This run uses the IHP SG13G2 PDK with a modified .lib file. The gates' delay, capacitance and power values were changed, so the results differ from those of the original IHP SG13G2. The other PDK files (.lef, .gds, wire RC) are unchanged.

**config.mk**
```make
export PLATFORM = ihp-sg13g2
export DESIGN_NAME = led_level_display
export DESIGN_NICKNAME = d
export VERILOG_FILES = /design/src/rtl/led_disp_pkg.sv /design/src/rtl/led_tick_gen.sv /design/src/rtl/led_level_display.sv
export SDC_FILE = /design/constraint.sdc
export NUM_CORES = 1
export LEC_CHECK = 0
export ABC_AREA = 1
export BUFFER_PORTS_ARGS = -buffer_cell sg13g2_buf_2
export CAP_MARGIN = 20
export CORE_MARGIN = 20
export CORE_UTILIZATION = 59
export DETAILED_ROUTE_END_ITERATION = 10
export LIB_FILES = /design/modified/sg13g2_stdcell_typ_1p20V_25C.lib
export PLACE_DENSITY = 0.82
export SLEW_MARGIN = 10
export SYNTH_ARGS = -nofsm -noshare
export SYNTH_HDL_FRONTEND = slang
export SYNTH_HIERARCHICAL = 1
export SYNTH_SLANG_ARGS = --single-unit
```
**constraint.sdc**
```tcl
create_clock -name clk -period 2.4 [get_ports clk]
set_input_delay 0.48 -clock clk [delete_from_list [all_inputs] [get_ports clk]]
set_output_delay 0.48 -clock clk [all_outputs]
set_load 0.03 [all_outputs]
```
**src/rtl/led_disp_pkg.sv**
```systemverilog
// Shared types and helpers for the LED level display block.
// Latency: n/a (types and constant functions only).
// Backpressure: n/a.
package led_disp_pkg;

    // Display modes as presented on the 2-bit mode input.
    typedef enum logic [1:0] {
        MODE_BAR = 2'd0,
        MODE_DOT = 2'd1,
        MODE_BIN = 2'd2,
        MODE_OFF = 2'd3
    } mode_t;

    // Controller states; IDLE is only ever seen straight out of reset.
    typedef enum logic [1:0] {
        ST_IDLE  = 2'd0,
        ST_HOLD  = 2'd1,
        ST_RAMP  = 2'd2,
        ST_ALARM = 2'd3
    } state_t;

    // Bits needed to hold a level in 0..n inclusive.
    function automatic int lvl_width(input int n);
        return $clog2(n + 1);
    endfunction

endpackage

```
**src/rtl/led_tick_gen.sv**
```systemverilog
// Free-running animation prescaler plus blink phase toggler.
// Latency: tick is a 1-cycle pulse while the count sits at PRESC_DIV-1; blink_phase is registered.
// Backpressure: none, runs continuously in every controller state.
module led_tick_gen #(
    parameter int PRESC_DIV   = 50000000,
    parameter int BLINK_TICKS = 1
) (
    input  logic clk,
    input  logic rst_n,
    output logic tick,
    output logic blink_phase
);

    // A divide-by-1 prescaler still needs a 1-bit counter that simply stays at 0.
    localparam int CNT_W = (PRESC_DIV   > 1) ? $clog2(PRESC_DIV)   : 1;
    localparam int BLK_W = (BLINK_TICKS > 1) ? $clog2(BLINK_TICKS) : 1;

    localparam logic [CNT_W-1:0] CNT_LAST = CNT_W'(PRESC_DIV - 1);
    localparam logic [BLK_W-1:0] BLK_LAST = BLK_W'(BLINK_TICKS - 1);

    logic [CNT_W-1:0] cnt_q;
    logic [BLK_W-1:0] blk_cnt_q;
    logic             phase_q;

    assign tick        = (cnt_q == CNT_LAST);
    assign blink_phase = phase_q;

    // Prescaler: count 0..PRESC_DIV-1 and wrap on the tick cycle.
    always_ff @(posedge clk or negedge rst_n) begin
        if (!rst_n) begin
            cnt_q <= '0;
        end else if (tick) begin
            cnt_q <= '0;
        end else begin
            cnt_q <= cnt_q + 1'b1;
        end
    end

    // Blink divider: flip the phase after every BLINK_TICKS ticks.
    always_ff @(posedge clk or negedge rst_n) begin
        if (!rst_n) begin
            blk_cnt_q <= '0;
            phase_q   <= 1'b0;
        end else if (tick) begin
            if (blk_cnt_q == BLK_LAST) begin
                blk_cnt_q <= '0;
                phase_q   <= ~phase_q;
            end else begin
                blk_cnt_q <= blk_cnt_q + 1'b1;
            end
        end
    end

endmodule

```
**src/rtl/led_level_display.sv**
```systemverilog
// Shows a requested level on NUM_LEDS LEDs (bar/dot/binary/off), ramping one LED per tick, blinking on overflow.
// Latency: accepted value affects state/leds on the next edge; ramps advance one step per prescaler tick.
// Backpressure: in_ready is low only while ramping; values offered then are dropped, never queued.
module led_level_display
    import led_disp_pkg::*;
#(
    parameter int IN_W        = 5,
    parameter int NUM_LEDS    = 10,
    parameter int PRESC_DIV   = 50000000,
    parameter int BLINK_TICKS = 1
) (
    input  logic                clk,
    input  logic                rst_n,
    input  logic                in_valid,
    output logic                in_ready,
    input  logic [IN_W-1:0]     in_value,
    input  logic [1:0]          mode,
    output logic [NUM_LEDS-1:0] leds,
    output logic                busy,
    output logic                alarm
);

    localparam int LVL_W = lvl_width(NUM_LEDS);
    // Overflow compare is done at the wider of the input and level widths so neither side truncates.
    localparam int CMP_W = (IN_W > LVL_W) ? IN_W : LVL_W;

    localparam logic [LVL_W-1:0] FULL_LVL = LVL_W'(NUM_LEDS);
    localparam logic [CMP_W-1:0] LIMIT    = CMP_W'(NUM_LEDS);

    state_t                state_q;
    state_t                state_d;
    logic [LVL_W-1:0]      cur_q;
    logic [LVL_W-1:0]      cur_d;
    logic [LVL_W-1:0]      tgt_q;
    logic [LVL_W-1:0]      tgt_d;
    logic [LVL_W-1:0]      base_lvl;
    logic [LVL_W-1:0]      step_lvl;
    logic [CMP_W-1:0]      v_ext;
    logic [CMP_W-1:0]      base_ext;
    logic [NUM_LEDS-1:0]   leds_q;
    logic [NUM_LEDS-1:0]   leds_d;
    logic                  tick;
    logic                  blink_phase;
    logic                  accept;
    mode_t                 mode_sel;
    int                    cur_i;

    led_tick_gen #(
        .PRESC_DIV   (PRESC_DIV),
        .BLINK_TICKS (BLINK_TICKS)
    ) u_tick_gen (
        .clk         (clk),
        .rst_n       (rst_n),
        .tick        (tick),
        .blink_phase (blink_phase)
    );

    // Status outputs follow the registered state directly.
    assign in_ready = (state_q != ST_RAMP);
    assign busy     = (state_q == ST_RAMP);
    assign alarm    = (state_q == ST_ALARM);
    assign accept   = in_valid && in_ready;
    assign v_ext    = CMP_W'(in_value);
    assign mode_sel = mode_t'(mode);
    assign leds     = leds_q;

    // Next-state logic: accept decisions in IDLE/HOLD/ALARM, tick-driven stepping in RAMP.
    always_comb begin
        state_d  = state_q;
        cur_d    = cur_q;
        tgt_d    = tgt_q;
        // Leaving ALARM starts from a full display; cur_q already holds that, but keep it explicit.
        base_lvl = (state_q == ST_ALARM) ? FULL_LVL : cur_q;
        base_ext = CMP_W'(base_lvl);
        step_lvl = (cur_q < tgt_q) ? (cur_q + 1'b1) : (cur_q - 1'b1);

        case (state_q)
            ST_RAMP: begin
                // The accept edge happens in HOLD/IDLE/ALARM, so a tick on that edge never steps.
                if (tick) begin
                    cur_d = step_lvl;
                    if (step_lvl == tgt_q) begin
                        state_d = ST_HOLD;
                    end
                end
            end
            default: begin
                if (accept) begin
                    if (v_ext > LIMIT) begin
                        state_d = ST_ALARM;
                        cur_d   = FULL_LVL;
                    end else if (v_ext == base_ext) begin
                        state_d = ST_HOLD;
                        cur_d   = base_lvl;
                    end else begin
                        state_d = ST_RAMP;
                        cur_d   = base_lvl;
                        tgt_d   = LVL_W'(v_ext);
                    end
                end
            end
        endcase
    end

    // LED pattern for the values that will be registered on this edge.
    always_comb begin
        leds_d = '0;
        cur_i  = int'(cur_d);
        if (mode_sel != MODE_OFF) begin
            if (state_d == ST_ALARM) begin
                // Uses the phase as it stands before this edge, so the blink lags the divider by one cycle.
                leds_d = {NUM_LEDS{blink_phase}};
            end else begin
                case (mode_sel)
                    MODE_BAR: begin
                        for (int i = 0; i < NUM_LEDS; i++) begin
                            leds_d[i] = (i < cur_i);
                        end
                    end
                    MODE_DOT: begin
                        for (int i = 0; i < NUM_LEDS; i++) begin
                            leds_d[i] = ((i + 1) == cur_i);
                        end
                    end
                    MODE_BIN: begin
                        leds_d = NUM_LEDS'(cur_d);
                    end
                    default: begin
                        leds_d = '0;
                    end
                endcase
            end
        end
    end

    // State, level and target registers.
    always_ff @(posedge clk or negedge rst_n) begin
        if (!rst_n) begin
            state_q <= ST_IDLE;
            cur_q   <= '0;
            tgt_q   <= '0;
        end else begin
            state_q <= state_d;
            cur_q   <= cur_d;
            tgt_q   <= tgt_d;
        end
    end

    // Registered LED drive, updated on the same edge as the level and state.
    always_ff @(posedge clk or negedge rst_n) begin
        if (!rst_n) begin
            leds_q <= '0;
        end else begin
            leds_q <= leds_d;
        end
    end

endmodule

```
**ihp-sg13g2_excerpts/config.mk**
```make
# Some lines of ihp-sg13g2/config.mk
# A value set with ?= is a default, which the design's own settings replace.
export DONT_USE_CELLS += \
sg13g2_lgcp_1 \
sg13g2_sighold \
sg13g2_slgcp_1 \
sg13g2_dfrbp_2
export MIN_ROUTING_LAYER    ?= Metal2
export MAX_ROUTING_LAYER    ?= Metal5
```
**ihp-sg13g2_excerpts/tech.lef**
```lef
# Some lines of ihp-sg13g2/lef/sg13g2_tech.lef
LAYER Metal1
  TYPE ROUTING ;
  DIRECTION HORIZONTAL ;
  PITCH 0.42 ;
  WIDTH 0.16 ;
END Metal1
LAYER Metal2
  TYPE ROUTING ;
  DIRECTION VERTICAL ;
  PITCH 0.48 ;
  WIDTH 0.20 ;
END Metal2
LAYER Metal3
  TYPE ROUTING ;
  DIRECTION HORIZONTAL ;
  PITCH 0.42 ;
  WIDTH 0.20 ;
END Metal3
LAYER Metal4
  TYPE ROUTING ;
  DIRECTION VERTICAL ;
  PITCH 0.48 ;
  WIDTH 0.20 ;
END Metal4
LAYER Metal5
  TYPE ROUTING ;
  DIRECTION HORIZONTAL ;
  PITCH 0.42 ;
  WIDTH 0.20 ;
END Metal5
# Some lines of ihp-sg13g2/lef/sg13g2_stdcell.lef
SITE CoreSite
  CLASS CORE ;
  SIZE 0.48 BY 3.78 ;
END CoreSite
```
**ihp-sg13g2_excerpts/setRC.tcl**
```tcl
# Some lines of ihp-sg13g2/setRC.tcl
# kohm/um and pF/um, for estimates until the routed wires are extracted.
set_layer_rc -layer Metal2 -resistance 2.53519E-03 -capacitance 1.69121E-04
set_layer_rc -layer Metal3 -resistance 1.54329E-03 -capacitance 1.82832E-04
set_layer_rc -layer Metal4 -resistance 6.31424E-04 -capacitance 1.66454E-04
set_layer_rc -layer Metal5 -resistance 6.84051E-04 -capacitance 8.57431E-05
set_wire_rc -signal -resistance 2.07259E-03 -capacitance 1.73072E-04
set_wire_rc -clock -resistance 2.48603E-03 -capacitance 1.44812E-04
```
**ihp-sg13g2_excerpts/modified/cells.lib**
```liberty
/* modified .lib (not the original values) */
/* Excerpt of the modified library that the flow read. Cells: for some kinds of gate, the type with
   the most total area after synthesis (run 1). Some cells of the worst setup path after synthesis
   (run 1) are included. Delay tables are given for some arcs of that path, cut to the rows and
   columns near its slews and loads. Where several tables fit an arc's edges, the slowest sets its
   delay; tables that set no delay on this path are left out. Further tables are examples, with
   their first few index points only. Other cells, attributes and tables are omitted. */
/* /design/modified/sg13g2_stdcell_typ_1p20V_25C.lib (modified) */
library (sg13g2_stdcell_typ_1p20V_25C) {
  delay_model : table_lookup;
  capacitive_load_unit (1,pf);
  leakage_power_unit : "1pW";
  time_unit : "1ns";
  voltage_unit : "1V";
  nom_voltage : 1.2;
  power_lut_template (POWER_7x7ds1) {
    variable_1 : input_transition_time;
    variable_2 : total_output_net_capacitance;
  }
  lu_table_template (TIMING_DELAY_7x7ds1) {
    variable_1 : input_net_transition;
    variable_2 : total_output_net_capacitance;
  }
  power_lut_template (passive_POWER_7x1ds1) {
    variable_1 : input_transition_time;
  }
  cell (sg13g2_a21oi_1) {
    area : 9.072;
    cell_leakage_power : 98.4502;
    pin (Y) {
      direction : "output";
      function : "!((A1*A2)+B1)";
      timing () {
        related_pin : "B1";
        timing_sense : negative_unate;
        timing_type : combinational;
        when : "(A1 * !A2)";
        cell_rise (TIMING_DELAY_7x7ds1) {
          index_1 ("0.0186, 0.0966");
          index_2 ("0.001, 0.0234");
          values ( \
            "0.0460219, 0.184997", \
            "0.0743332, 0.221644" \
          );
        }
      }
    }
    pin (A1) {
      direction : "input";
      capacitance : 0.00313448;
    }
    pin (A2) {
      direction : "input";
      capacitance : 0.00317147;
    }
    pin (B1) {
      direction : "input";
      capacitance : 0.00299342;
    }
  }
  cell (sg13g2_and3_1) {
    area : 12.7008;
    cell_leakage_power : 118.796;
    pin (X) {
      direction : "output";
      function : "(A*B*C)";
      timing () {
        related_pin : "A";
        timing_sense : positive_unate;
        timing_type : combinational;
        cell_rise (TIMING_DELAY_7x7ds1) {
          index_1 ("0.0186, 0.0966, 0.174");
          index_2 ("0.001, 0.0234");
          values ( \
            "0.0611323, 0.112545", \
            "0.082756, 0.134516", \
            "0.0984973, 0.151301" \
          );
        }
      }
    }
    pin (A) {
      direction : "input";
      capacitance : 0.00304286;
    }
    pin (B) {
      direction : "input";
      capacitance : 0.00301729;
    }
    pin (C) {
      direction : "input";
      capacitance : 0.00302698;
    }
  }
  cell (sg13g2_buf_1) {
    area : 7.2576;
    pin (X) {
      direction : "output";
      function : "A";
      timing () {
        related_pin : "A";
        timing_sense : positive_unate;
        timing_type : combinational;
        cell_rise (TIMING_DELAY_7x7ds1) {
          index_1 ("0.0966, 0.174");
          index_2 ("0.039, 0.0648");
          values ( \
            "0.189017, 0.259396", \
            "0.210056, 0.280553" \
          );
        }
      }
    }
    pin (A) {
      direction : "input";
      capacitance : 0.00235393;
    }
  }
  cell (sg13g2_buf_4) {
    area : 14.5152;
    cell_leakage_power : 303.619;
    pin (X) {
      direction : "output";
      function : "A";
    }
    pin (A) {
      direction : "input";
      capacitance : 0.00385024;
    }
  }
  cell (sg13g2_dfrbpq_1) {
    area : 48.9888;
    cell_leakage_power : 612.619;
    pin (Q) {
      direction : "output";
      function : "IQ";
      timing () {
        related_pin : "CLK";
        timing_sense : non_unate;
        timing_type : rising_edge;
        cell_rise (TIMING_DELAY_7x7ds1) {
          index_1 ("0.0186, 0.0966");
          index_2 ("0.001, 0.0234, 0.039");
          values ( \
            "0.134428, 0.190538, 0.22779", \
            "0.166739, 0.223344, 0.260695" \
          );
        }
      }
    }
    pin (CLK) {
      direction : "input";
      capacitance : 0.00360058;
      internal_power () {
        rise_power (passive_POWER_7x1ds1) {
          index_1 ("0.0186, 0.0966, 0.174");
          values ( \
            "0.010384, 0.0100209, 0.0100457" \
          );
        }
      }
    }
    pin (D) {
      direction : "input";
      capacitance : 0.00184551;
    }
    pin (RESET_B) {
      direction : "input";
      capacitance : 0.00661266;
    }
    ff (IQ,IQN) {
      clear : "RESET_B'";
      clocked_on : "CLK";
      next_state : "D";
    }
  }
  cell (sg13g2_inv_1) {
    area : 5.4432;
    cell_leakage_power : 59.223;
    pin (Y) {
      direction : "output";
      function : "!(A)";
      timing () {
        related_pin : "A";
        timing_sense : negative_unate;
        timing_type : combinational;
        cell_fall (TIMING_DELAY_7x7ds1) {
          index_1 ("0.0186, 0.0966, 0.174, 0.3294");
          index_2 ("0.001, 0.0234");
          values ( \
            "0.0216733, 0.0786415", \
            "0.0432558, 0.128457", \
            "0.0549434, 0.165566", \
            "0.0697252, 0.221096" \
          );
        }
      }
    }
    pin (A) {
      direction : "input";
      capacitance : 0.00381371;
    }
  }
  cell (sg13g2_mux2_1) {
    area : 18.144;
    cell_leakage_power : 295.607;
    pin (X) {
      direction : "output";
      function : "(!S*A0)+(S*A1)";
      timing () {
        related_pin : "A0";
        timing_sense : positive_unate;
        timing_type : combinational;
        cell_rise (TIMING_DELAY_7x7ds1) {
          index_1 ("0.0186, 0.0966, 0.174");
          index_2 ("0.001, 0.0234, 0.039");
          values ( \
            "0.0917597, 0.173782, 0.225339", \
            "0.133007, 0.215416, 0.267085", \
            "0.161076, 0.244522, 0.296357" \
          );
        }
      }
    }
    pin (A0) {
      direction : "input";
      capacitance : 0.00375374;
    }
    pin (A1) {
      direction : "input";
      capacitance : 0.00389422;
    }
    pin (S) {
      direction : "input";
      capacitance : 0.00681792;
    }
  }
  cell (sg13g2_nand2_1) {
    area : 7.2576;
    cell_leakage_power : 77.9958;
    pin (Y) {
      direction : "output";
      function : "!(A*B)";
    }
    pin (A) {
      direction : "input";
      capacitance : 0.0043289;
    }
    pin (B) {
      direction : "input";
      capacitance : 0.00446718;
    }
  }
  cell (sg13g2_nand3_1) {
    area : 9.072;
    pin (Y) {
      direction : "output";
      function : "!(A*B*C)";
      timing () {
        related_pin : "A";
        timing_sense : negative_unate;
        timing_type : combinational;
        cell_fall (TIMING_DELAY_7x7ds1) {
          index_1 ("0.0966, 0.174");
          index_2 ("0.001, 0.0234");
          values ( \
            "0.063867, 0.199715", \
            "0.0787825, 0.232143" \
          );
        }
      }
    }
    pin (A) {
      direction : "input";
      capacitance : 0.00431965;
    }
    pin (B) {
      direction : "input";
      capacitance : 0.00451424;
    }
    pin (C) {
      direction : "input";
      capacitance : 0.00446876;
    }
  }
  cell (sg13g2_nor2_1) {
    area : 7.2576;
    cell_leakage_power : 102.825;
    pin (Y) {
      direction : "output";
      function : "!(A+B)";
      timing () {
        related_pin : "A";
        timing_sense : negative_unate;
        timing_type : combinational;
        cell_rise (TIMING_DELAY_7x7ds1) {
          index_1 ("0.0186, 0.0966, 0.174, 0.3294");
          index_2 ("0.001, 0.0234");
          values ( \
            "0.0310414, 0.127959", \
            "0.0485518, 0.15099", \
            "0.0580663, 0.171085", \
            "0.0697116, 0.206433" \
          );
        }
      }
      internal_power () {
        related_pin : "B";
        rise_power (POWER_7x7ds1) {
          index_1 ("0.0186, 0.0966, 0.174");
          index_2 ("0.001, 0.0234, 0.039");
          values ( \
            "0.00167468, 0.00198792, 0.0019898", \
            "0.00161214, 0.00179802, 0.00182465", \
            "0.00172767, 0.00178143, 0.00179571" \
          );
        }
      }
    }
    pin (A) {
      direction : "input";
      capacitance : 0.00377044;
    }
    pin (B) {
      direction : "input";
      capacitance : 0.00361963;
    }
  }
  cell (sg13g2_nor3_1) {
    area : 9.072;
    pin (Y) {
      direction : "output";
      function : "!(A+B+C)";
      timing () {
        related_pin : "A";
        timing_sense : negative_unate;
        timing_type : combinational;
        cell_rise (TIMING_DELAY_7x7ds1) {
          index_1 ("0.0186, 0.0966");
          index_2 ("0.001, 0.0234");
          values ( \
            "0.0568073, 0.203945", \
            "0.0757316, 0.224208" \
          );
        }
      }
    }
    pin (A) {
      direction : "input";
      capacitance : 0.00373362;
    }
    pin (B) {
      direction : "input";
      capacitance : 0.0037476;
    }
    pin (C) {
      direction : "input";
      capacitance : 0.00359446;
    }
  }
  cell (sg13g2_o21ai_1) {
    area : 9.072;
    cell_leakage_power : 162.099;
    pin (Y) {
      direction : "output";
      function : "!((A1+A2)*B1)";
      timing () {
        related_pin : "A1";
        timing_sense : negative_unate;
        timing_type : combinational;
        cell_rise (TIMING_DELAY_7x7ds1) {
          index_1 ("0.0186, 0.0966");
          index_2 ("0.001, 0.0234");
          values ( \
            "0.0728572, 0.243753", \
            "0.10393, 0.279075" \
          );
        }
      }
    }
    pin (A1) {
      direction : "input";
      capacitance : 0.00488875;
    }
    pin (A2) {
      direction : "input";
      capacitance : 0.00484387;
    }
    pin (B1) {
      direction : "input";
      capacitance : 0.00465396;
    }
  }
  cell (sg13g2_or2_2) {
    area : 10.8864;
    cell_leakage_power : 235.367;
    pin (X) {
      direction : "output";
      function : "(A+B)";
      timing () {
        related_pin : "A";
        timing_sense : positive_unate;
        timing_type : combinational;
        cell_rise (TIMING_DELAY_7x7ds1) {
          index_1 ("0.0186, 0.0966");
          index_2 ("0.001, 0.0468");
          values ( \
            "0.0572566, 0.118841", \
            "0.0929849, 0.15523" \
          );
        }
      }
    }
    pin (A) {
      direction : "input";
      capacitance : 0.00250521;
    }
    pin (B) {
      direction : "input";
      capacitance : 0.0023293;
    }
  }
  cell (sg13g2_xnor2_1) {
    area : 14.5152;
    cell_leakage_power : 249.302;
    pin (Y) {
      direction : "output";
      function : "!(A^B)";
      timing () {
        related_pin : "A";
        timing_sense : non_unate;
        timing_type : combinational;
        cell_rise (TIMING_DELAY_7x7ds1) {
          index_1 ("0.0186, 0.0966, 0.174");
          index_2 ("0.001, 0.0234");
          values ( \
            "0.0353575, 0.12117", \
            "0.0532596, 0.142079", \
            "0.0643807, 0.160139" \
          );
        }
      }
      internal_power () {
        related_pin : "B";
        rise_power (POWER_7x7ds1) {
          index_1 ("0.0186, 0.0966");
          index_2 ("0.001, 0.0234, 0.039");
          values ( \
            "0.00532962, 0.00530747, 0.00518656", \
            "0.0051037, 0.00520933, 0.00518366" \
          );
        }
      }
    }
    pin (A) {
      direction : "input";
      capacitance : 0.00652128;
    }
    pin (B) {
      direction : "input";
      capacitance : 0.00590244;
    }
  }
}
```
The following results are with the modified .lib, not the original.
-- Yosys cells after proc, flatten, opt, wreduce, memory -nomap -nowiden
Cells that the tools add are included.
- output and inout bits: 13
- flip-flop bits (word level): 48
- word-level logic and storage cells: 69
- reductions and logical operators: 4
- eq/ne operators: 20
- order comparisons: 12
- multiplexer cells: 17
- add/subtract/negate cells: 4
- bitwise logic cells: 5
- operator list (kind ; number):
    case mux 10 bit (3 select lines) ; 1
    equality test 4 bit (first input constant) ; 7
    adder 26 x 1 -> 26 bit (second input constant) ; 1
    equality test 26 bit (second input constant) ; 1
    2-to-1 mux 26 bit ; 1
    2-to-1 mux 4 bit ; 6
    2-to-1 mux 10 bit ; 2
    less-than comparator 3 x 4 -> 1 bit (first input constant) ; 4
    2-to-1 mux 2 bit ; 6
    equality test 2 bit (second input constant) ; 4
    equality test 3 x 4 -> 1 bit (first input constant) ; 2
    less-than comparator 1 x 4 -> 1 bit (first input constant) ; 2
    less-than comparator 2 x 4 -> 1 bit (first input constant) ; 2
    less-than comparator 4 bit (first input constant) ; 2
    equality test 5 x 4 -> 1 bit ; 1
    greater-than comparator 5 x 4 -> 1 bit (second input constant) ; 1
    inverter 1 bit ; 5
    adder 4 x 1 -> 4 bit (second input constant) ; 1
    equality test 2 x 4 -> 1 bit (first input constant) ; 1
    equality test 4 bit ; 1
    less-than comparator 4 bit ; 1
    != test 2 bit (second input constant) ; 2
    AND reduction 4 bit ; 1
    subtractor 4 x 1 -> 4 bit (second input constant) ; 1
    6 further kinds ; 6

-- Depth between registers and ports, before layout
Gate-level depths: netlist (run 1).
- word-level depth: 10
- gate-level depth with buffers: 21
- gate-level depth less buffers: 21

-- Modules after synthesis
Netlist (run 1), hierarchy kept.
- by module, submodules not included (module ; area each (um^2) ; times used ; cells an instance):
    led_level_display ; 2571.0 ; 1 ; 204
    led_tick_gen ; 2188.2 ; 1 ; 117

-- Worst setup path before layout (run 1)
OpenSTA, ideal clock, no wires.
- path type: flip-flop to flip-flop
- start: reg u_tick_gen.cnt_q[0]
- end: reg leds_q[0], in the netlist leds[0]
- arrival: 1.791 ns
- clock period less this slack: 1.898 ns
- path buffers: 1
- stages on the path, launching flop included: 19
- data required time: 2.293 ns
- slack: 0.502 ns
- cell sequence: dfrbpq_1 nand2_2 nor4_2 nand3_1 nor2_1 buf_1 inv_1 nor2_1 inv_1 a21oi_1 nand2_1 nor3_1 nor2_2 nand2_2 inv_4 nand2_2 inv_4 nor2_1 nor2_1
- RTL lines (element ; RTL line ; source):
    from (decl) ; led_tick_gen.sv:21 ; logic [CNT_W-1:0] cnt_q;
    from (signal assigned) ; led_tick_gen.sv:35 ; cnt_q <= cnt_q + 1'b1;
    equality test 26 bit ; led_tick_gen.sv:25 ; assign tick = (cnt_q == CNT_LAST);
    named net tick ; led_level_display.sv:42 ; logic tick;
    2-to-1 mux 2 bit ; led_level_display.sv:80 ; if (tick) begin
    2-to-1 mux 2 bit ; led_level_display.sv:77 ; case (state_q)
    named net state_d[1] ; led_level_display.sv:31 ; state_t state_d;
    equality test 2 bit ; led_level_display.sv:110 ; if (state_d == ST_ALARM) begin
    2-to-1 mux 10 bit ; led_level_display.sv:110 ;
    2-to-1 mux 10 bit ; led_level_display.sv:109 ; if (mode_sel != MODE_OFF) begin
    named net leds_d[0] ; led_level_display.sv:41 ; logic [NUM_LEDS-1:0] leds_d;
    to (signal assigned) ; led_level_display.sv:154 ; leds_q <= leds_d;
    to (decl) ; led_level_display.sv:40 ; logic [NUM_LEDS-1:0] leds_q;
The timed path passes the listed nets, and every way through them passes these cells.
A chain may end at the register's enable or synchronous reset.

-- Final worst setup path (run 1)
- start: reg u_tick_gen.cnt_q[0]
- end: reg leds_q[1], in the netlist leds[1]
Same word-level chain as after synthesis.

-- Cells and area after synthesis (run 1), for the excerpt's cell types
- instances and area (library cell ; number ; total area (um^2)):
    dfrbpq_1 ; 47 ; 2302.5
    nor2_1 ; 85 ; 616.9
    nor3_1 ; 24 ; 217.7
    xnor2_1 ; 15 ; 217.7
    a21oi_1 ; 21 ; 190.5
    inv_1 ; 30 ; 163.3
    nand2_1 ; 14 ; 101.6
    nand3_1 ; 8 ; 72.6
    and3_1 ; 4 ; 50.8
    mux2_1 ; 2 ; 36.3
    buf_4 ; 1 ; 14.5
    or2_2 ; 1 ; 10.9
    o21ai_1 ; 1 ; 9.1
    buf_1 ; 1 ; 7.3
    types not in the excerpt (17) ; 67 ; 747.5
    total ; 321 ; 4759.1

-- Worst setup path after synthesis (run 1), arc by arc
OpenSTA, ideal clock, no wires.
- path type: flip-flop to flip-flop
- launch clock arrival: 0.0000 ns
- arcs (library cell ; arc ; edge in and out ; input slew (ns) ; output load (pF) ; cell delay (ns) ; arrival at the output (ns)):
    dfrbpq_1 ; CLK->Q ; rise->rise ; 0.0000 ; 0.0192 ; 0.1721 ; 0.1721
    nand2_2 ; A->Y ; rise->fall ; 0.0747 ; 0.0160 ; 0.0742 ; 0.2463
    nor4_2 ; D->Y ; fall->rise ; 0.0621 ; 0.0173 ; 0.1293 ; 0.3756
    nand3_1 ; A->Y ; rise->fall ; 0.1526 ; 0.0223 ; 0.2159 ; 0.5915
    nor2_1 ; A->Y ; fall->rise ; 0.1971 ; 0.0118 ; 0.1162 ; 0.7077
    buf_1 ; A->X ; rise->rise ; 0.0971 ; 0.0451 ; 0.2058 ; 0.9135
    inv_1 ; A->Y ; rise->fall ; 0.1876 ; 0.0107 ; 0.1059 ; 1.0194
    nor2_1 ; A->Y ; fall->rise ; 0.0761 ; 0.0178 ; 0.1195 ; 1.1388
    inv_1 ; A->Y ; rise->fall ; 0.1228 ; 0.0067 ; 0.0712 ; 1.2100
    a21oi_1 ; B1->Y ; fall->rise ; 0.0500 ; 0.0046 ; 0.0806 ; 1.2906
    nand2_1 ; B->Y ; rise->fall ; 0.0729 ; 0.0038 ; 0.0596 ; 1.3502
    nor3_1 ; A->Y ; fall->rise ; 0.0365 ; 0.0095 ; 0.1173 ; 1.4675
    nor2_2 ; B->Y ; rise->fall ; 0.1166 ; 0.0101 ; 0.0463 ; 1.5138
    nand2_2 ; A->Y ; fall->rise ; 0.0308 ; 0.0180 ; 0.0454 ; 1.5592
    inv_4 ; A->Y ; rise->fall ; 0.0566 ; 0.0424 ; 0.0604 ; 1.6196
    nand2_2 ; A->Y ; fall->rise ; 0.0482 ; 0.0180 ; 0.0511 ; 1.6707
    inv_4 ; A->Y ; rise->fall ; 0.0499 ; 0.0340 ; 0.0509 ; 1.7217
    nor2_1 ; A->Y ; fall->rise ; 0.0402 ; 0.0037 ; 0.0478 ; 1.7694
    nor2_1 ; B->Y ; rise->fall ; 0.0379 ; 0.0019 ; 0.0218 ; 1.7912
- arrival: 1.7912 ns
- data required time: 2.2934 ns
- slack: 0.5021 ns

The following results are with the modified .lib, not the original.
==> results.sh, run 1 <==
export IMPL_slew_headroom_pct=89.3
export IMPL_vdd_drop_max_v=0.00275
export IMPL_antennaDiodeCount=0
export IMPL_fmax_ghz=0.495
export IMPL_leakage_nw=210
export IMPL_rrSetupSlack_ns=0.38
export IMPL_cts_tree="done"
export IMPL_min_period_ns=2.02
export IMPL_place_gp_congestion=0.466
export IMPL_path_clk_slew_ns=0.05
export IMPL_reg2reg_from="u_tick_gen/cnt_q[0]"
export IMPL_crit_start="u_tick_gen/cnt_q[0]"
export IMPL_ys_ff_latch=47
export IMPL_grt_usage_pct=6.15
export IMPL_die_w_um=130
export IMPL_antenna_found_initial=0
export IMPL_setup_slack_ns=0.379
export IMPL_synth_cells=321
export IMPL_dieArea_um2=16900
export IMPL_nNetsFinal=374
export IMPL_rows=23
export IMPL_crit_end="leds[1]"
export IMPL_p_sw_share_pct=24.1
export IMPL_period_share_pct=84.2
export IMPL_portBuffers=22
export IMPL_core_um2=7760
export IMPL_yosys_top_cells_count="nor2_1 (85), dfrbpq_1 (47), inv_1 (30)"
export IMPL_fillers=388
export IMPL_area_growth_pct=8.43
export IMPL_grt_max_degree=9
export IMPL_seqPwrFrac_pct=63.5
export IMPL_combPwrFrac_pct=17.0
export IMPL_cts_setup_buffers=0
export IMPL_synth_top_cell_area_share_pct=48.4
export IMPL_syn_area_per_cell_um2=14.8
export IMPL_required_ns=2.53
export IMPL_grt_remaining_overflow=0
export IMPL_routed_wl_mm=7.16
export IMPL_arrival_ns=2.15
export IMPL_seq_area_frac_synth_pct=48.4
export IMPL_min_path_type="flop to flop"
export IMPL_drv_fanout=0
export IMPL_syn_area_um2=4760
export IMPL_antenna_left=0
export IMPL_crit_family="simple AND/OR/NAND/NOR gates"
export IMPL_wire_per_inst_um=19.7
export IMPL_numCtsBuffers=9
export IMPL_first_global_vias=2091
export IMPL_finalHoldViolCount=0
export IMPL_setup_tns_ns=0
export IMPL_cts_path_max_buffers=2
export IMPL_clock_power_share_pct=19.5
export IMPL_grt_pass1_wl_mm=12.0
export IMPL_status="finished, final reports clean"
export IMPL_clock_root_buffer="buf_4"
export IMPL_drt_iter0_drc=76
export IMPL_start_kind="flop"
export IMPL_endpoint_kind="flop"
export IMPL_via_count=2076
export IMPL_dp_slack_ns=0.411
export IMPL_p_sw_uw=404
export IMPL_drive_gt1_share_pct=17.1
export IMPL_synthTopCellsByArea="dfrbpq_1 (48%), nor2_1 (13%), xnor2_1 (4.6%)"
export IMPL_path_buf_inv=6
export IMPL_path_class="flop to flop"
export IMPL_power_density_nw_per_um2=325
export IMPL_slew_viol_final=0
export IMPL_n_tap_cell=0
export IMPL_synth_most_common_cell="nor2_1"
export IMPL_slowest_delay_ns=0.20
export IMPL_clock_sinks=47
export IMPL_num_io_pins=23
export IMPL_yosys_warnings=4
export IMPL_die_h_um=130
export IMPL_rsz0062_at_grt="no"
export IMPL_crit_cells=19
export IMPL_viasPerCell=5.72
export IMPL_ff2ff_path_depth=19
export IMPL_cts_hold_buf=0
export IMPL_p_int_mw=1.27
export IMPL_drt_first_pass_iters=4
export IMPL_ys_flop_type="dfrbpq_1"
export IMPL_postCtsResizedCells=0
export IMPL_slowest_stage="dfrbpq_1"
export IMPL_worst_pin_slew_ns=0.269
export IMPL_start_util_pct=61.3
export IMPL_crit_fanout=8
export IMPL_drc_errors=0
export IMPL_critPathMostFrequentCell="nor2_1"
export IMPL_setup_viol_count_final=0
export IMPL_drv_cap=0
export IMPL_yosysTopAreaCell="dfrbpq_1"
export IMPL_ys_types=31
export IMPL_dpl_hpwl_mm=5.60
export IMPL_clock_latency_ns=0.23
export IMPL_skew_ns=0.00338
export IMPL_path_cells="nand2_2 > nor4_2 > nand3_1 > buf_1 > nor2_1 > inv_1 > nor2_1 > inv_1 > a21oi_1 > nand2_1 > nor3_1 > nor2_2 > nand2_2 > inv_4 > nand2_2 > inv_4 > buf_1 > nor2_1 > nor2_1"
export IMPL_syn_num_nets=331
export IMPL_rr_endpoint="leds[1]"
export IMPL_htreeDepth=3
==> per-stage QoR <==
| stage | hold slack (ns) | std cells | cell area, µm² | utilization, % | power (mW) |
|---|---|---|---|---|---|
| after global placement | 0.227 | 353 | 5020 | 64.7 | 1.35 |
| after global routing | 0.248 | 363 | 5160 | 66.5 | 1.75 |
| after floorplan | 0.219 | 321 | 4760 | - | 1.28 |
| after detailed placement | 0.228 | 353 | 5020 | 64.7 | 1.36 |
| after CTS | 0.241 | 363 | 5160 | 66.5 | 1.69 |
| final | 0.237 | 363 | 5160 | 66.5 | 1.68 |
==> state kept, by name (all words and copies together), names as in the netlist <==
signal / flops
tgt_q: 4
cur_q: 4
u_tick_gen/cnt_q: 26
state_q: 2
leds: 10
u_tick_gen/blink_phase: 1
==> worst min-delay path by stage <==
stage | depth (start not counted) | from | to
after floorplan | 1 | u_tick_gen/cnt_q[1] | u_tick_gen/cnt_q[1]
after global routing | 1 | u_tick_gen/cnt_q[1] | u_tick_gen/cnt_q[1]
after CTS | 1 | u_tick_gen/cnt_q[1] | u_tick_gen/cnt_q[1]
after global placement | 1 | u_tick_gen/cnt_q[1] | u_tick_gen/cnt_q[1]
after detailed placement | 1 | u_tick_gen/cnt_q[1] | u_tick_gen/cnt_q[1]
final | 1 | u_tick_gen/cnt_q[1] | u_tick_gen/cnt_q[1]
==> power by group through the flow <==
stage / combinational (mW) / clock [mW] / sequential [mW]
floorplan: 0.185 / 0 / 1.09
global placement: 0.275 / 0 / 1.08
global route: 0.315 / 0.364 / 1.07
finish: 0.285 / 0.326 / 1.06
CTS: 0.286 / 0.337 / 1.06
detailed placement: 0.281 / 0 / 1.08
==> kinds of logic (layout without fill, tap and decap cells) <==
family / count (synthesis) / after routing / synth area share (%)
flops: 47 / 47 / 48.4
xor+xnor: 24 / 24 / 7.32
compound gates: 24 / 24 / 4.73
buf+inv: 43 / 85 / 6.02
mux: 2 / 2 / 0.762
simple gates: 181 / 181 / 32.8
==> per-layer routing <==
metal   wire length, µm  share of wire, %  GRT usage (%)
Metal3             2630                37           8.48
Metal5                0                 0              0
Metal2             4410                62           17.3
Metal4              125               1.7              0
==> area by class of cell <==
cell class | instances | area, µm² | area share, %
Timing Repair Buffer | 34 | 287 | 5.56
Inverter | 41 | 265 | 5.13
Clock inverter | 1 | 5.44 | 0.105
Sequential cell | 47 | 2300 | 44.6
Multi-Input combinational cell | 231 | 2170 | 42.1
Clock buffer | 9 | 131 | 2.53
==> layout by cell type, fill, tap and decap left out, types with 4 or more instances in the layout <==
cell type and instances:
nand3_1 8, nor2_1 85, nand2_1 14, inv_2 5, xnor2_1 15, and2_1 4
dfrbpq_1 47, inv_4 6, nor2b_1 15, buf_4 9, nor3_1 24, inv_1 31
buf_2 22, and3_1 4, buf_1 12, a21oi_1 21, nand2_2 7, nor2_2 5
xor2_1 9
Note: power is estimated with default switching activity, not from simulation.
==> inputs of run 2 (changes only) <==
==> constraint.sdc (replaced) <==
create_clock -name clk -period 2.04 [get_ports clk]
set_input_delay 0.408 -clock clk [delete_from_list [all_inputs] [get_ports clk]]
set_output_delay 0.408 -clock clk [all_outputs]
set_load 0.03 [all_outputs]
The following results are with the modified .lib, not the original.
==> results.sh, run 2 (synthesized netlist as in run 1, its figures left out) <==
export IMPL_arrival_ns=1.89
export IMPL_viasPerCell=5.59
export IMPL_grt_max_degree=9
export IMPL_finalHoldViolCount=0
export IMPL_min_period_ns=1.77
export IMPL_antenna_found_initial=0
export IMPL_drt_iter0_drc=97
export IMPL_portBuffers=22
export IMPL_vdd_drop_max_v=0.00204
export IMPL_area_growth_pct=9.00
export IMPL_drt_first_pass_iters=4
export IMPL_grt_remaining_overflow=0
export IMPL_grt_pass1_wl_mm=12.0
export IMPL_ff2ff_path_depth=18
export IMPL_dp_cells=356
export IMPL_clock_root_buffer="buf_4"
export IMPL_first_global_vias=2052
export IMPL_period_share_pct=86.6
export IMPL_drv_cap=0
export IMPL_routed_wl_mm=7.20
export IMPL_via_count=2046
export IMPL_min_path_type="flop to flop"
export IMPL_hold_slack_ns=0.246
export IMPL_slew_viol_final=0
export IMPL_holdPathEnd="u_tick_gen/cnt_q[1]"
export IMPL_antenna_left=0
export IMPL_grt_usage_pct=6.15
export IMPL_seqPwrFrac_pct=63.7
export IMPL_status="finished, final reports clean"
export IMPL_largest_reg_flops=26
export IMPL_num_io_pins=23
export IMPL_dpl_hpwl_mm=5.73
export IMPL_dieArea_um2=16900
export IMPL_cts_tree="done"
export IMPL_place_gp_congestion=0.469
export IMPL_n_tap_cell=0
export IMPL_nNetsFinal=377
export IMPL_fillers=386
export IMPL_skew_ns=0.00474
export IMPL_layout_common_cells="nor2_1 (84), dfrbpq_1 (47), inv_1 (31), nor3_1 (24), buf_2 (23)"
export IMPL_rsz0062_at_grt="no"
export IMPL_cts_path_max_buffers=2
export IMPL_wire_per_inst_um=19.7
export IMPL_rrSetupSlack_ns=0.27
export IMPL_endpoint_kind="flop"
export IMPL_start_kind="flop"
export IMPL_leakage_nw=209
export IMPL_final_util_pct=66.8
export IMPL_multi_input_area_um2=2170
export IMPL_clock_latency_ns=0.23
export IMPL_clock_power_share_pct=19.6
export IMPL_fmax_ghz=0.566
export IMPL_hold_path_startpoint="u_tick_gen/cnt_q[1]"
export IMPL_hold_path_depth=1
export IMPL_worst_pin_slew_ns=0.271
export IMPL_rows=23
export IMPL_core_um2=7760
export IMPL_drive_gt1_share_pct=17.5
export IMPL_crit_fanout=8
export IMPL_drc_errors=0
export IMPL_required_ns=2.16
export IMPL_finalInstanceArea_um2=5190
export IMPL_rr_endpoint="leds[5]"
export IMPL_p_int_mw=1.50
export IMPL_combPwrFrac_pct=16.7
export IMPL_numCtsBuffers=9
export IMPL_path_clk_slew_ns=0.05
export IMPL_reg2reg_from="u_tick_gen/cnt_q[8]"
export IMPL_p_sw_share_pct=24.1
export IMPL_setup_viol_count_final=0
export IMPL_start_util_pct=61.3
export IMPL_drv_fanout=0
export IMPL_slew_headroom_pct=89.2
export IMPL_die_h_um=130
export IMPL_path_class="flop to flop"
export IMPL_die_w_um=130
export IMPL_p_sw_uw=474
export IMPL_htreeDepth=3
export IMPL_antennaDiodeCount=0
export IMPL_top_register="u_tick_gen/cnt_q"
export IMPL_clock_sinks=47
export IMPL_power_density_nw_per_um2=380
export IMPL_dpl_cell_area_um2=5050
export IMPL_final_cells=366
export IMPL_setup_tns_ns=0
export IMPL_regArea_um2=2300
export IMPL_final_common_cell="nor2_1"
[run 2: changes by cell type in the layout (fill, tap and decap cells not counted)]
cell | previous run | this run
buf_2 | 22 | 23
buf_1 | 12 | 14
nor2_2 | 5 | 6
nor2_1 | 85 | 84
[run 2: power groups by stage]
stage | sequential, mW | combinational [mW] | clock [mW]
floorplan | 1.28 | 0.218 | 0
global placement | 1.27 | 0.328 | 0
detailed placement | 1.27 | 0.330 | 0
CTS | 1.25 | 0.332 | 0.401
global route | 1.26 | 0.371 | 0.427
finish | 1.25 | 0.330 | 0.386
[run 2: worst max path at each step]
stage	from	end	slack, ns	depth (start not counted)
after floorplan	u_tick_gen/cnt_q[0]	leds[0]	0.14	18
after global placement	in_value[1]	leds[2]	0.30	16
after detailed placement	u_tick_gen/cnt_q[8]	leds[5]	0.25	18
after CTS	u_tick_gen/cnt_q[8]	leds[5]	0.23	18
after global routing	u_tick_gen/cnt_q[20]	leds[0]	0.04	18
final	u_tick_gen/cnt_q[8]	leds[5]	0.27	18
[run 2: area by class of cell]
cell class	count	share of cell area (%)
Inverter	41	5.11
Timing Repair Buffer	37	5.98
Clock buffer	9	2.52
Clock inverter	1	0.105
Sequential cell	47	44.4
Multi-Input combinational cell	231	41.9
[run 2: through the flow]
stage / total power, mW / worst slack (ns)
floorplan: 1.50 / 0.142
global placement: 1.60 / 0.303
detailed placement: 1.60 / 0.248
CTS: 1.99 / 0.230
global route: 2.06 / 0.0350
finish: 1.97 / 0.273
[run 2: what timing repair did]
item                                    in CTS  in global routing
hold buffers                                 0                  0
endpoints found under the setup margin       0                  6
resized for setup                            0                  1
hold endpoints to repair                     0                  0
setup buffers                                0                  0
[run 2: per-layer routing]
layer | wire length [µm] | GRT usage, %
Metal3 | 2690 | 8.23
Metal2 | 4310 | 17.6
Metal4 | 190 | 0
Metal5 | 0 | 0
[run 2: worst max-delay path, cell delays in order (launching register included)]
cell and delay, ns:
dfrbpq_1 0.16, inv_1 0.09, nand3_1 0.09, nor4_1 0.15
nand4_1 0.12, nor2_1 0.08, inv_1 0.10, nor2_2 0.09
inv_1 0.06, a21oi_1 0.09, nand2_1 0.07, nor3_1 0.14
nor2_2 0.05, nand2_2 0.05, inv_4 0.04, buf_1 0.14
nor2_1 0.07, nor2_1 0.03, nor2_1 0.04
